File: config.mk
export PLATFORM = asap7
export DESIGN_NAME = load_store_unit_flat
export DESIGN_NICKNAME = d
export VERILOG_FILES = /design/src/rtl/load_store_unit_if.sv /design/src/rtl/load_store_unit.sv /design/src/flat_wrapper.sv
export SDC_FILE = /design/constraint.sdc
export NUM_CORES = 1
export LEC_CHECK = 0
export ABC_AREA = 1
export BUFFER_PORTS_ARGS = -buffer_cell BUFx2_ASAP7_75t_R
export CORE_MARGIN = 1.2
export CORE_UTILIZATION = 35
export CORNER = TC
export CTS_CLUSTER_SIZE = 14
export DETAILED_ROUTE_END_ITERATION = 12
export REMOVE_ABC_BUFFERS = 1
export SLEW_MARGIN = 40
export SYNTH_ARGS = -nofsm -noshare
export SYNTH_HDL_FRONTEND = slang
export SYNTH_SLANG_ARGS = --single-unit
export TNS_END_PERCENT = 50
File: constraint.sdc
# times in ps, capacitances in fF
create_clock -name clk_i -period 268 [get_ports clk_i]
set_clock_uncertainty 10 [all_clocks]
set_input_delay 13.4 -clock clk_i [delete_from_list [all_inputs] [get_ports clk_i]]
set_output_delay 13.4 -clock clk_i [all_outputs]
set_load 3 [all_outputs]
File: src/rtl/load_store_unit_if.sv
// Core-side request/response and Data_Memory bus for the load/store unit.
// The unit itself connects through the slave modport.
interface load_store_unit_if;
  logic        req_valid;
  logic        req_ready;
  logic        req_we;
  logic [2:0]  req_funct3;
  logic [31:0] req_addr;
  logic [31:0] req_wdata;

  logic        rsp_valid;
  logic [31:0] rsp_rdata;
  logic        rsp_misaligned;
  logic        rsp_fault;

  logic        mem_we;
  logic [31:0] mem_a;
  logic [31:0] mem_wd;
  logic [31:0] mem_rd;

  modport slave (
    input  req_valid, req_we, req_funct3, req_addr, req_wdata, mem_rd,
    output req_ready, rsp_valid, rsp_rdata, rsp_misaligned, rsp_fault,
           mem_we, mem_a, mem_wd
  );

  modport master (
    output req_valid, req_we, req_funct3, req_addr, req_wdata, mem_rd,
    input  req_ready, rsp_valid, rsp_rdata, rsp_misaligned, rsp_fault,
           mem_we, mem_a, mem_wd
  );
endinterface

File: src/rtl/load_store_unit.sv
// RV32 load/store unit: word-only memory accesses, byte/halfword stores by
// read-modify-write, lane extraction for loads, alignment/range trapping.
//
// state    | meaning
// IDLE     | ready for a request
// LOAD     | reading addressed word, extracting lane
// RMW_RD   | reading word to merge byte/halfword store data
// WRITE    | mem_we high, full or merged word on mem_wd
// RESP     | one-cycle response pulse
module load_store_unit #(
  parameter int unsigned MEM_WORDS = 256
) (
  input logic              clk_i,
  input logic              rst_i,
  load_store_unit_if.slave bus
);

  typedef enum logic [2:0] {
    S_IDLE,
    S_LOAD,
    S_RMW_RD,
    S_WRITE,
    S_RESP
  } state_e;

  state_e      state_q, state_d;
  logic [2:0]  funct3_q, funct3_d;
  logic [31:0] addr_q, addr_d;
  logic [31:0] wdata_q, wdata_d;
  logic [31:0] rdata_q, rdata_d;
  logic        mis_q, mis_d;
  logic        flt_q, flt_d;

  logic        acc_legal;
  logic        acc_mis;
  logic        acc_oor;

  function automatic logic [31:0] load_extract(input logic [31:0] w,
                                               input logic [2:0]  f3,
                                               input logic [1:0]  k);
    logic [7:0]  b;
    logic [15:0] h;
    b = 8'(w >> {k, 3'b000});
    h = 16'(w >> {k[1], 4'b0000});
    case (f3)
      3'b000:  return {{24{b[7]}}, b};
      3'b001:  return {{16{h[15]}}, h};
      3'b100:  return {24'b0, b};
      3'b101:  return {16'b0, h};
      default: return w;
    endcase
  endfunction

  function automatic logic [31:0] store_merge(input logic [31:0] w,
                                              input logic [31:0] wd,
                                              input logic [2:0]  f3,
                                              input logic [1:0]  k);
    logic [31:0] m;
    logic [31:0] d;
    if (f3[1:0] == 2'b00) begin
      m = 32'h0000_00FF << {k, 3'b000};
      d = {4{wd[7:0]}};
    end else begin
      m = 32'h0000_FFFF << {k[1], 4'b0000};
      d = {2{wd[15:0]}};
    end
    return (w & ~m) | (d & m);
  endfunction

  // Misalignment covers illegal funct3 for the direction as well.
  always_comb begin
    if (bus.req_we)
      acc_legal = (bus.req_funct3 == 3'b000) || (bus.req_funct3 == 3'b001) ||
                  (bus.req_funct3 == 3'b010);
    else
      acc_legal = (bus.req_funct3 == 3'b000) || (bus.req_funct3 == 3'b001) ||
                  (bus.req_funct3 == 3'b010) || (bus.req_funct3 == 3'b100) ||
                  (bus.req_funct3 == 3'b101);
    acc_mis = !acc_legal ||
              ((bus.req_funct3[1:0] == 2'b01) && bus.req_addr[0]) ||
              ((bus.req_funct3[1:0] == 2'b10) && (bus.req_addr[1:0] != 2'b00));
    acc_oor = {2'b00, bus.req_addr[31:2]} >= MEM_WORDS;
  end

  always_ff @(posedge clk_i or posedge rst_i) begin
    if (rst_i) begin
      state_q  <= S_IDLE;
      funct3_q <= '0;
      addr_q   <= '0;
      wdata_q  <= '0;
      rdata_q  <= '0;
      mis_q    <= 1'b0;
      flt_q    <= 1'b0;
    end else begin
      state_q  <= state_d;
      funct3_q <= funct3_d;
      addr_q   <= addr_d;
      wdata_q  <= wdata_d;
      rdata_q  <= rdata_d;
      mis_q    <= mis_d;
      flt_q    <= flt_d;
    end
  end

  always_comb begin
    state_d  = state_q;
    funct3_d = funct3_q;
    addr_d   = addr_q;
    wdata_d  = wdata_q;
    rdata_d  = rdata_q;
    mis_d    = mis_q;
    flt_d    = flt_q;

    case (state_q)
      S_IDLE: begin
        if (bus.req_valid) begin
          funct3_d = bus.req_funct3;
          addr_d   = bus.req_addr;
          wdata_d  = bus.req_wdata;
          rdata_d  = '0;
          mis_d    = acc_mis;
          flt_d    = !acc_mis && acc_oor;
          if (acc_mis || acc_oor)
            state_d = S_RESP;
          else if (!bus.req_we)
            state_d = S_LOAD;
          else if (bus.req_funct3 == 3'b010)
            state_d = S_WRITE;
          else
            state_d = S_RMW_RD;
        end
      end
      S_LOAD: begin
        rdata_d = load_extract(bus.mem_rd, funct3_q, addr_q[1:0]);
        state_d = S_RESP;
      end
      S_RMW_RD: begin
        wdata_d = store_merge(bus.mem_rd, wdata_q, funct3_q, addr_q[1:0]);
        state_d = S_WRITE;
      end
      S_WRITE: begin
        state_d = S_RESP;
      end
      S_RESP: begin
        rdata_d = '0;
        mis_d   = 1'b0;
        flt_d   = 1'b0;
        state_d = S_IDLE;
      end
      default: begin
        state_d = S_IDLE;
      end
    endcase
  end

  // Response fields are forced to zero outside the RESP pulse.
  assign bus.req_ready      = (state_q == S_IDLE);
  assign bus.rsp_valid      = (state_q == S_RESP);
  assign bus.rsp_rdata      = bus.rsp_valid ? rdata_q : '0;
  assign bus.rsp_misaligned = bus.rsp_valid & mis_q;
  assign bus.rsp_fault      = bus.rsp_valid & flt_q;
  assign bus.mem_we         = (state_q == S_WRITE);
  assign bus.mem_a          = {addr_q[31:2], 2'b00};
  assign bus.mem_wd         = bus.mem_we ? wdata_q : '0;

endmodule

File: src/flat_wrapper.sv
// flat-port wrapper written by rule: the top's interface ports become plain ports
module load_store_unit_flat 
#(
  parameter int unsigned MEM_WORDS = 256
)
  (clk_i, rst_i, bus_req_valid, bus_req_we, bus_req_funct3, bus_req_addr, bus_req_wdata, bus_mem_rd, bus_req_ready, bus_rsp_valid, bus_rsp_rdata, bus_rsp_misaligned, bus_rsp_fault, bus_mem_we, bus_mem_a, bus_mem_wd);
  load_store_unit_if bus_i ();
  input logic clk_i;
  input logic rst_i;
  input wire logic [$bits(bus_i.req_valid)-1:0] bus_req_valid;
  input wire logic [$bits(bus_i.req_we)-1:0] bus_req_we;
  input wire logic [$bits(bus_i.req_funct3)-1:0] bus_req_funct3;
  input wire logic [$bits(bus_i.req_addr)-1:0] bus_req_addr;
  input wire logic [$bits(bus_i.req_wdata)-1:0] bus_req_wdata;
  input wire logic [$bits(bus_i.mem_rd)-1:0] bus_mem_rd;
  output wire logic [$bits(bus_i.req_ready)-1:0] bus_req_ready;
  output wire logic [$bits(bus_i.rsp_valid)-1:0] bus_rsp_valid;
  output wire logic [$bits(bus_i.rsp_rdata)-1:0] bus_rsp_rdata;
  output wire logic [$bits(bus_i.rsp_misaligned)-1:0] bus_rsp_misaligned;
  output wire logic [$bits(bus_i.rsp_fault)-1:0] bus_rsp_fault;
  output wire logic [$bits(bus_i.mem_we)-1:0] bus_mem_we;
  output wire logic [$bits(bus_i.mem_a)-1:0] bus_mem_a;
  output wire logic [$bits(bus_i.mem_wd)-1:0] bus_mem_wd;
  assign bus_i.req_valid = bus_req_valid;
  assign bus_i.req_we = bus_req_we;
  assign bus_i.req_funct3 = bus_req_funct3;
  assign bus_i.req_addr = bus_req_addr;
  assign bus_i.req_wdata = bus_req_wdata;
  assign bus_i.mem_rd = bus_mem_rd;
  assign bus_req_ready = bus_i.req_ready;
  assign bus_rsp_valid = bus_i.rsp_valid;
  assign bus_rsp_rdata = bus_i.rsp_rdata;
  assign bus_rsp_misaligned = bus_i.rsp_misaligned;
  assign bus_rsp_fault = bus_i.rsp_fault;
  assign bus_mem_we = bus_i.mem_we;
  assign bus_mem_a = bus_i.mem_a;
  assign bus_mem_wd = bus_i.mem_wd;
  load_store_unit #(.MEM_WORDS(MEM_WORDS)) u_core (.clk_i(clk_i), .rst_i(rst_i), .bus(bus_i));
endmodule
Yosys cells after proc, flatten, opt, wreduce, memory -nomap -nowiden
Cells that the tools add are included.
{"block": "totals", "register_bits": 104, "latch_bits": 0, "ramBits": 0, "rom_bits": 0, "output_inout_bits": 101, "elab_cells": 78, "memories": 0}
{"block": "op_classes", "addsub": 0, "multipliers": 0, "n_div": 0, "magnitude_cmp": 1, "n_eq_ne": 14, "shift": 4, "muxes": 21, "bitwise_logic": 6, "reduce_logical": 25}
{"cell": "two-way mux 32 bit", "n": 8}
{"cell": "one-hot mux 32 bit (4 select lines)", "n": 1}
{"cell": "one-hot mux 32 bit (3 select lines)", "n": 1}
{"cell": "AND 32 bit", "n": 2}
{"cell": "one-hot mux 32 bit (2 select lines)", "n": 1}
{"cell": "inverter 32 bit", "n": 1}
{"cell": "bitwise OR 32 bit", "n": 1}
{"cell": "<< shifter 16 x 5 -> 32 bit, first input constant", "n": 1}
{"cell": "<< shifter 8 x 5 -> 32 bit, first input constant", "n": 1}
{"cell": "right shift 32 x 5 -> 16 bit", "n": 1}
{"cell": "right shift 32 x 5 -> 8 bit", "n": 1}
{"cell": "greater-or-equal comparator 30 x 9 -> 1 bit, second input constant", "n": 1}
{"cell": "== test 3 bit, second input constant", "n": 5}
{"cell": "== test 3 x 1 -> 1 bit, second input constant", "n": 3}
{"cell": "== test 3 x 2 -> 1 bit, second input constant", "n": 3}
{"cell": "logical NOT 3 bit", "n": 3}
{"cell": "two-way mux 3 bit", "n": 3}
{"cell": "one-hot mux 3 bit (3 select lines)", "n": 1}
{"cell": "AND reduction 2 bit", "n": 4}
{"cell": "logical OR 1 bit", "n": 7}
{"cell": "nonzero test 2 bit", "n": 3}
{"cell": "two-way mux 1 bit", "n": 4}
{"cell": "one-hot mux 1 bit (2 select lines)", "n": 2}
{"cell": "logical AND 1 bit", "n": 3}
{"cell": "other kinds (8)", "n": 10}

Logic depth before layout (Yosys ltp)
Gate-level depths: netlist of the first run.
{"block": "depth", "depth_word": 13, "depth_mapped": 9, "mapped_depth_nobuf": 7}

Worst setup path before layout of the first run
OpenSTA, ideal clock, no wires.
{"block": "synth_timing", "path_type": "register -> register", "from": "reg u_core.state_q[2]", "to": "reg u_core.rdata_q[16]", "setup_ps": 28.3, "t_arrival_ps": 248.3, "slack_ps": -18.7, "path_stages_with_launch": 8, "path_buffers": 1, "period_less_slack_ps": 286.7, "path_cell_list": "DFFASRHQNx1 -> NAND2x2 -> NOR2x2 -> INVx3 -> AND2x4 -> BUFx3 -> NAND2x1 -> OAI21x1"}
{"block": "synth_between", "elab_chain_cells": 3, "elab_cells_between_ends": 7, "cone_classes": "eq/ne: 3; mux: 1; reduce/logical: 3"}
{"item": "from (decl)", "line_no": "load_store_unit.sv:26", "rtl": "state_e state_q, state_d;"}
{"item": "from (signal assigned)", "line_no": "load_store_unit.sv:95", "rtl": "state_q <= state_d;"}
{"item": "== test 3 x 1 -> 1 bit (tied with other cells)"}
{"item": "nonzero test 3 bit (no source line) / != test 2 bit (equally long branches)"}
{"item": "AND reduction 2 bit (no source line)"}
{"item": "to (signal assigned)", "line_no": "load_store_unit.sv:99", "rtl": "rdata_q <= rdata_d;"}
{"item": "to (decl)", "line_no": "load_store_unit.sv:30", "rtl": "logic [31:0] rdata_q, rdata_d;"}
Parallel ways exist; a longest one is shown, timed or not.
A chain may end at the register's enable or synchronous reset.

Worst setup path after layout of the first run
{"block": "layout_timing", "from": "reg u_core.state_q[1]", "to": "out bus_rsp_rdata[25]"}
{"block": "layout_between", "elab_chain_cells": 2}
{"item": "== test 3 bit", "line_no": "load_store_unit.sv:158", "rtl": "assign bus.rsp_valid = (state_q == S_RESP);"}
{"item": "two-way mux 32 bit", "line_no": "load_store_unit.sv:159", "rtl": "assign bus.rsp_rdata = bus.rsp_valid ? rdata_q : '0;"}
{"item": "to (decl)", "line_no": "flat_wrapper.sv:18", "rtl": "output wire logic [$bits(bus_i.rsp_rdata)-1:0] bus_rsp_rdata;"}
Every way passes these cells.

==> results.cfg, run 1 <==
[min_path]
hold_path_class = in -> reg
holdPathEnd = u_core.wdata_q[8]$_DFFE_PP0P_
worstHoldStart = bus_req_wdata[8]
hold_depth = 6

[drt]
drt-initial-drc-count = 204
vias_per_cell = 6.43
route.detailed.drc = 0
wl_per_cell_um = 2.07
vias = 9985
drt-total-wl_um = 3220
ant_nets = 0
first_pass_iters = 3

[clocking]
cts-root-buf = BUFx4
numCtsBuffers = 9
clkSlewWorstSetupHoldPaths_ps = 34
cts_sinks = 104
insertion_delay_ps = 70
cts_tree = built
cts_max_level = 3
clockBufferDepth = 2

[sta]
relSlewSlack = 0.469
tightest_slew_ps = 170
finalCritPeriodShare = 1.19
max_freq_mhz = 3120
min_period_ps = 320
setup_slack_ps = -52.1
setup_viol = 114
drv_slew = 0
finalHoldViolCount = 0
fin_hold_ws_ps = 1.42
rsz0062_at_grt = true

[floorplanning]
rows = 63
die_area_um2 = 387
die_w_um = 19.7
core_um2 = 292
initial_core_util = 0.357
io_pins = 204
die_y_um = 19.7

[synthesis]
syn_area_um2 = 104
ys_ff_latch = 104
synth_xor_xnor_area_share = 0
yosys.area_share.simple = 0.234
synth_compound_area_frac = 0.272
synth_cell_types = 31
ys_seq_area_frac = 0.378
ys.flop_type = DFFASRHQNx1
synth_cells = 815
synth_comb_area_leader = compound AO/OA/AOI/OAI gates
yosys_warnings = 1
synth_area_per_cell_um2 = 0.128
ys_async_sr_fraction = 1.00
synth_fa_ha_area_frac = 0

[power_and_ir_drop]
leakagePower_nw = 143
peakVddDrop_mv = 5.27
power_mw = 2.44
powerDensity_mw_per_mm2 = 15400

[worst_setup_path]
r2r_setup_slack_ps = -13
path_depth = 7
critPathBufInv = 4
crit_family = buffers and inverters
crit_fanout = 5
crit_chain = BUFx3, NAND2x2, NOR2x2, BUFx3, BUFx6f, AND2x4, BUFx6f
required_ps = 245
ff2ff_path_depth = 7
worst_r2r_endpoint = u_core.wdata_q[12]$_DFFE_PP0P_
startpoint_type = flip-flop
critPathKind = reg -> out
r2r-start = u_core.state_q[1]$_DFFE_PP0P_
cp_slowest_stage_delay_ps = 76
critPathArrivalTime_ps = 297
end_kind = output port
slowest_stage = DFFASRHQNx1

[final_layout]
final_common_cell = BUFx2
antennaDiodeCount = 0
register_area_um2 = 39.4
multiInputGateArea_um2 = 54.5
mostFrequentLayoutCells = 442 x BUFx2, 104 x DFFASRHQNx1, 104 x TIEHIx1
drive_gt1_frac = 0.500
postLayoutCoreUtil = 0.542
final_cell_count_no_fill = 1553
fill_cells = 1501
layout.nets = 1525
area_growth_syn_to_layout_pct = 51.7

[global_routing]
grt_max_degree = 38
grt_pass1_vias = 9078
grt_pass1_wl_um = 4780
grt.total_usage = 0.0972
overflow = 0

[place]
hpwl_um = 2240
io_buffers = 201
place_ws_ps = 2.78
dp.cells = 1222
gp_congestion = 0.553

[job]
drv_cap = 0

[outcome]
failed_checks = setup timing
status = complete, but fails checks
registers in the layout (all words and copies together), names as in the netlist:
| register | cells |
|---|---|
| u_core.addr_q | 32 |
| u_core.rdata_q | 32 |
| u_core.wdata_q | 32 |
| u_core.funct3_q | 3 |
| u_core.state_q | 3 |
| u_core.flt_q | 1 |
| u_core.mis_q | 1 |
worst max-delay path by stage:
| stage | from | endpoint |
|---|---|---|
| floorplan | u_core.state_q[2]$_DFFE_PP0P_ | u_core.wdata_q[6]$_DFFE_PP0P_ |
| CTS | u_core.state_q[1]$_DFFE_PP0P_ | bus_rsp_rdata[6] |
| global placement | u_core.state_q[2]$_DFFE_PP0P_ | u_core.wdata_q[1]$_DFFE_PP0P_ |
| global route | u_core.state_q[0]$_DFFE_PP0P_ | bus_mem_wd[21] |
| finish | u_core.state_q[1]$_DFFE_PP0P_ | bus_rsp_rdata[25] |
| detailed placement | u_core.funct3_q[1]$_DFFE_PP0P_ | u_core.rdata_q[1]$_DFFE_PP0P_ |
power breakdown:
part | switching, mW | internal, mW
combinational | 0.853 | 0.608
sequential | 0.105 | 0.612
clock | 0.178 | 0.0796
cell type report:
| class | count | share of cell area |
|---|---|---|
| tie cells | 106 | 0.0293 |
| multi-input cells | 517 | 0.345 |
| well taps | 126 | 0.0232 |
| repair buffers | 576 | 0.308 |
| clock inverters | 6 | 0.00783 |
| inverters | 108 | 0.0318 |
| flip-flops and latches | 104 | 0.249 |
| clock buffers | 10 | 0.00627 |
cell usage after synthesis (all sizes together), types with 2 or more instances:
library cell  number  area share
NAND2             40       0.035
NOR3              16       0.025
OA21              26       0.025
AND3              55       0.046
AOI21             37       0.041
AOI22             15       0.021
AO32               2      0.0022
DFFASRHQN        104        0.38
OR3                6      0.0050
OAI21             95        0.11
NOR2              74       0.065
BUF               84       0.067
AO21              76       0.064
OAI22              8       0.011
NAND3              3      0.0046
AND2              62       0.053
INV              108       0.047
metrics by stage:
step / setup TNS, ps / instance area [µm²]
2_1_floorplan: -31360 / 102
3_3_place_gp: 0 / 127
3_5_place_dp: 0 / 127
4_1_cts: -3461 / 153
5_1_grt: -4633 / 158
6_report: -3481 / 158
cells by family (layout without fill, tap and decap cells):
group,count (synthesis),after routing
AO/OA/AOI/OAI,260,260
other,2,106
flip-flops,104,104
buffers and inverters,192,700
AND/OR/NAND/NOR,257,257
repair_timing:
item | 4_1_cts | 5_1_grt
hold endpoints to repair | 134 | 43
setup buffers | 4 | 5
gates resized for setup | 126 | 52
pin swaps | 3 | 5
gates cloned | 7 | 1
hold buffers | 251 | 48
endpoints found under the setup margin | 69 | 132
per-layer routing:
layer	vias to the layer above	routed length (µm)	track usage
M2	5448	1200	0.224
M6	0	0	0
M5	0	94	0.0227
M1	3730	-	-
M7	-	0	0
M3	718	1550	0.196
M4	89	369	0.0318
worst reg2reg max path, delay by kind of cell (launching register included):
kind / cells / stage delay, ps
simple gates: 3 / 98
flops: 1 / 76
buf+inv: 3 / 66
compound gates: 1 / 15
Note: power is estimated with default switching activity, not from simulation.
==> run 2: changes to the inputs <==
==> constraint.sdc (replaced) <==
# times in ps, capacitances in fF
create_clock -name clk_i -period 259 [get_ports clk_i]
set_clock_uncertainty 10 [all_clocks]
set_input_delay 12.95 -clock clk_i [delete_from_list [all_inputs] [get_ports clk_i]]
set_output_delay 12.95 -clock clk_i [all_outputs]
set_load 3 [all_outputs]
==> results.cfg, run 2 (same netlist as run 1, synthesis figures left out) <==
[outcome]
status = complete, but fails checks
failed_checks = setup timing

[worst_setup_path]
crit_chain = BUFx3, BUFx6f, BUFx6f, NOR2x2, INVx5, BUFx12f, NOR2x2, BUFx6f
crit_fanout = 8
crit_family = buffers and inverters
required_ps = 236
end_kind = output port
crit_top_cell = BUFx6f
critPathArrivalTime_ps = 294
cp_slowest_stage_delay_ps = 68
critPathKind = reg -> out
slowest_stage = DFFASRHQNx1
critPathBufInv = 6
startpoint_type = flip-flop

[clocking]
cts-root-buf = BUFx4
clkSlewWorstSetupHoldPaths_ps = 35
cts_sinks = 104
numCtsBuffers = 9
clockBufferDepth = 2
insertion_delay_ps = 70
cts_max_level = 3
cts_tree = built

[power_and_ir_drop]
leakagePower_nw = 160
peakVddDrop_mv = 4.91
powerDensity_mw_per_mm2 = 15900

[floorplanning]
die_y_um = 19.7
core_um2 = 292
io_pins = 204
rows = 63
die_w_um = 19.7
die_area_um2 = 387
initial_core_util = 0.357

[global_routing]
grt_max_degree = 38
grt.total_usage = 0.0991
overflow = 0
grt_pass1_wl_um = 4850
grt_pass1_vias = 9213

[drt]
wl_per_cell_um = 2.11
vias = 9929
wl_m4_um = 415
drt-total-wl_um = 3330
wl_m3_um = 1650
vias_per_cell = 6.30
drt-initial-drc-count = 118
drt-m2-wl_um = 1170
route.detailed.drc = 0
first_pass_iters = 4
ant_nets = 0

[sta]
finalCritPeriodShare = 1.22
relSlewSlack = 0.573
finalHoldViolCount = 0
tightest_slew_ps = 136
setup_slack_ps = -57.7
rsz0062_at_grt = true
max_freq_mhz = 3160
drv_slew = 0
setup_viol = 137
min_period_ps = 317

[final_layout]
final_cell_count_no_fill = 1577
layout.nets = 1549
reg_top3 = u_core.addr_q (32), u_core.rdata_q (32), u_core.wdata_q (32)
drive_gt1_frac = 0.520
antennaDiodeCount = 0
final_common_cell = BUFx2
postLayoutCoreUtil = 0.566
area_growth_syn_to_layout_pct = 58.5
mostFrequentLayoutCells = 440 x BUFx2, 104 x DFFASRHQNx1, 104 x TIEHIx1

[place]
dp.cells = 1226
gp_congestion = 0.553
io_buffers = 201
hpwl_um = 2240

[job]
drv_cap = 0

[min_path]
hold_path_class = in -> reg
[run 2: cell types whose count changed in the layout (fill, tap and decap cells not counted), sizes merged]
| cell | delta |
|---|---|
| BUF | +25 |
| CKINVDC | -3 |
| INV | +2 |
[run 2: worst paths after layout]
path / depth (start not counted) / start / to / slack (ps)
min reg2reg: 1 / u_core.rdata_q[8]$_DFFE_PP0P_ / u_core.rdata_q[8]$_DFFE_PP0P_ / 45
min: 6 / bus_req_wdata[11] / u_core.wdata_q[11]$_DFFE_PP0P_ / 1
max in group asynchronous: 6 / rst_i / u_core.rdata_q[26]$_DFFE_PP0P_ / 169
max reg2reg: 11 / u_core.state_q[1]$_DFFE_PP0P_ / u_core.wdata_q[27]$_DFFE_PP0P_ / -46
min in group asynchronous: 6 / rst_i / u_core.addr_q[19]$_DFFE_PP0P_ / 3
max: 8 / u_core.state_q[1]$_DFFE_PP0P_ / bus_mem_wd[18] / -58
[run 2: layer usage]
metal	part of all wire	up-vias	GRT usage
M1	-	3778	-
M2	0.35	5348	0.221
M3	0.50	708	0.203
M4	0.12	95	0.0373
M5	0.029	0	0.0213
M6	0	0	0
M7	0	-	0
[run 2: metrics by stage]
stage / hold WS (ps) / setup WS [ps] / instance area [µm²] / setup TNS [ps] / power, mW
detailed placement: 29.4 / -7.84 / 127 / -59.5 / 2.10
global route: 0.470 / -66.7 / 165 / -6924 / 2.72
finish: 1.19 / -57.7 / 165 / -5703 / 2.62
global placement: 28.9 / -4.83 / 127 / -34.2 / 2.09
CTS: -16.6 / -51.9 / 157 / -4484 / 2.54
floorplan: 6.94 / -473 / 102 / -33482 / 1.73
[run 2: timing repair]
action / CTS / global route
hold endpoints to repair: 157 / 41
setup endpoints to repair: 100 / 169
resized for setup: 212 / 63
setup buffers: 11 / 16
hold buffers: 253 / 46
gates cloned: 6 / 6
pin swaps: 10 / 15
[run 2: area by class of cell]
cell class | count | area (µm²)
clock buffers | 11 | 1.30
clock inverters | 5 | 0.569
fillers | 1422 | 127
inverters | 108 | 5.13
multi-input cells | 517 | 56.7
flip-flops and latches | 104 | 39.4
well taps | 126 | 3.67
tie cells | 106 | 4.64
repair buffers | 600 | 53.8
[run 2: tightest hold or removal path, cell delays in order]
cell	delay, ps
BUFx2	15
BUFx2	17
BUFx2	17
BUFx2	18
OAI21x1	12
AOI21x1	10
[run 2: power by group]
part / internal [mW] / switching (mW) / total [mW]
Combinational: 0.678 / 0.901 / 1.58
Clock: 0.106 / 0.186 / 0.292
Sequential: 0.633 / 0.119 / 0.753
==> run 3: changes to the inputs <==
--- a/config.mk
+++ b/config.mk
@@ -7,7 +7,6 @@
 export LEC_CHECK = 0
 export ABC_AREA = 1
 export BUFFER_PORTS_ARGS = -buffer_cell BUFx2_ASAP7_75t_R
-export CORE_MARGIN = 1.2
 export CORE_UTILIZATION = 35
 export CORNER = TC
 export CTS_CLUSTER_SIZE = 14
==> results.cfg, run 3 (same netlist as run 1, synthesis figures left out) <==
[outcome]
status = complete, but fails checks
failed_checks = setup timing

[sta]
setup_viol = 140
finalHoldViolCount = 0
min_period_ps = 314
tightest_slew_ps = 127
drv_slew = 0
setup_slack_ps = -54.8
rsz0062_at_grt = true
max_freq_mhz = 3190
finalCritPeriodShare = 1.21
relSlewSlack = 0.603

[floorplanning]
core_um2 = 293
die_w_um = 19.3
die_area_um2 = 371
rows = 63
die_y_um = 19.3
io_pins = 204
initial_core_util = 0.356

[drt]
drt-initial-drc-count = 239
wl_per_cell_um = 2.07
route.detailed.drc = 0
vias_per_cell = 6.31
first_pass_iters = 4
vias = 9775
ant_nets = 0
drt-total-wl_um = 3210

[worst_setup_path]
crit_start = u_core.state_q[0]$_DFFE_PP0P_
critPathKind = reg -> out
crit_family = buffers and inverters
crit_chain = BUFx6f, NAND2x2, NOR2x2, BUFx6f, AND2x2, BUFx3
slowest_stage = DFFASRHQNx1
crit_fanout = 17
critPathArrivalTime_ps = 291
critPathBufInv = 3
required_ps = 236
end_kind = output port
cp_slowest_stage_delay_ps = 75
crit_top_cell = BUFx6f
r2r-start = u_core.state_q[1]$_DFFE_PP0P_
startpoint_type = flip-flop

[place]
hpwl_um = 2200
place_ws_ps = -5.87
gp_congestion = 0.585
io_buffers = 201

[global_routing]
grt.total_usage = 0.102
grt_max_degree = 38
overflow = 0
grt_pass1_vias = 9141
grt_pass1_wl_um = 4750

[job]
drv_cap = 0

[final_layout]
area_growth_syn_to_layout_pct = 51.4
mostFrequentLayoutCells = 438 x BUFx2, 104 x DFFASRHQNx1, 104 x TIEHIx1
drive_gt1_frac = 0.505
fill_cells = 1503
antennaDiodeCount = 0
layout.nets = 1522
reg_top3 = u_core.addr_q (32), u_core.rdata_q (32), u_core.wdata_q (32)
final_common_cell = BUFx2

[clocking]
numCtsBuffers = 9
cts_sinks = 104
cts_tree = built
cts-root-buf = BUFx4
insertion_delay_ps = 68
clkSlewWorstSetupHoldPaths_ps = 31
cts_max_level = 3
clockBufferDepth = 2

[power_and_ir_drop]
powerDensity_mw_per_mm2 = 15900
leakagePower_nw = 143
peakVddDrop_mv = 5.45
power_mw = 2.51

[min_path]
hold_path_class = in -> reg
worstHoldStart = bus_req_wdata[27]
## run 3: layout make-up
class | instances | area, µm² | share of cell area
multi-input cells | 517 | 54.8 | 0.347
inverters | 108 | 5.07 | 0.0321
repair buffers | 573 | 48.6 | 0.308
tie cells | 106 | 4.64 | 0.0294
flip-flops and latches | 104 | 39.4 | 0.250
clock buffers | 11 | 1.20 | 0.00757
well taps | 126 | 3.67 | 0.0233
clock inverters | 4 | 0.539 | 0.00342
## run 3: layer usage
metal | global-route usage | wire, µm
M3 | 0.210 | 1590
M2 | 0.235 | 1190
M7 | 0 | 0
M4 | 0.0337 | 360
M5 | 0.0186 | 75
M6 | 0 | 0
## run 3: worst paths after layout
path	to	slack [ps]	depth (start not counted)
worst max-delay path	bus_rsp_fault	-55	6
worst min-delay path	u_core.wdata_q[27]$_DFFE_PP0P_	3	6
worst max register to register	u_core.wdata_q[24]$_DFFE_PP0P_	-33	8
worst min register to register	u_core.rdata_q[13]$_DFFE_PP0P_	45	1
max in group asynchronous	u_core.rdata_q[21]$_DFFE_PP0P_	164	6
min in group asynchronous	u_core.addr_q[20]$_DFFE_PP0P_	7	6
## run 3: timing repair
action | in CTS | in global routing
endpoints found under the setup margin | 92 | 171
gates resized for setup | 110 | 65
endpoints found under the hold margin | 147 | 39
pin swaps | 5 | 3
cloned | 5 | 0
setup buffers | 9 | 3
hold buffers | 251 | 44
## run 3: through the flow
stage          TNS, ps  hold WS [ps]  cell area (µm²)  instances   util
6_report         -4951          2.65              158       1549  0.539
5_1_grt          -6200         0.493              158       1549  0.539
2_1_floorplan   -33482          6.94              102        835      -
3_3_place_gp     -20.3          29.1              127       1222  0.434
4_1_cts          -4147         -14.1              152       1502  0.517
3_5_place_dp     -78.5          28.4              127       1222  0.434
## run 3: report_power, final
part / leakage [nW] / switching [mW] / internal, mW / total [mW]
combinational: 124 / 0.874 / 0.627 / 1.50
clock: 1.82 / 0.169 / 0.0909 / 0.260
sequential: 17.1 / 0.119 / 0.634 / 0.753
## run 3: tightest hold or removal path: stages
cell and delay, ps:
BUFx2 15, BUFx2 17, BUFx2 17, BUFx2 18, OAI21x1 12, AOI21x1 8
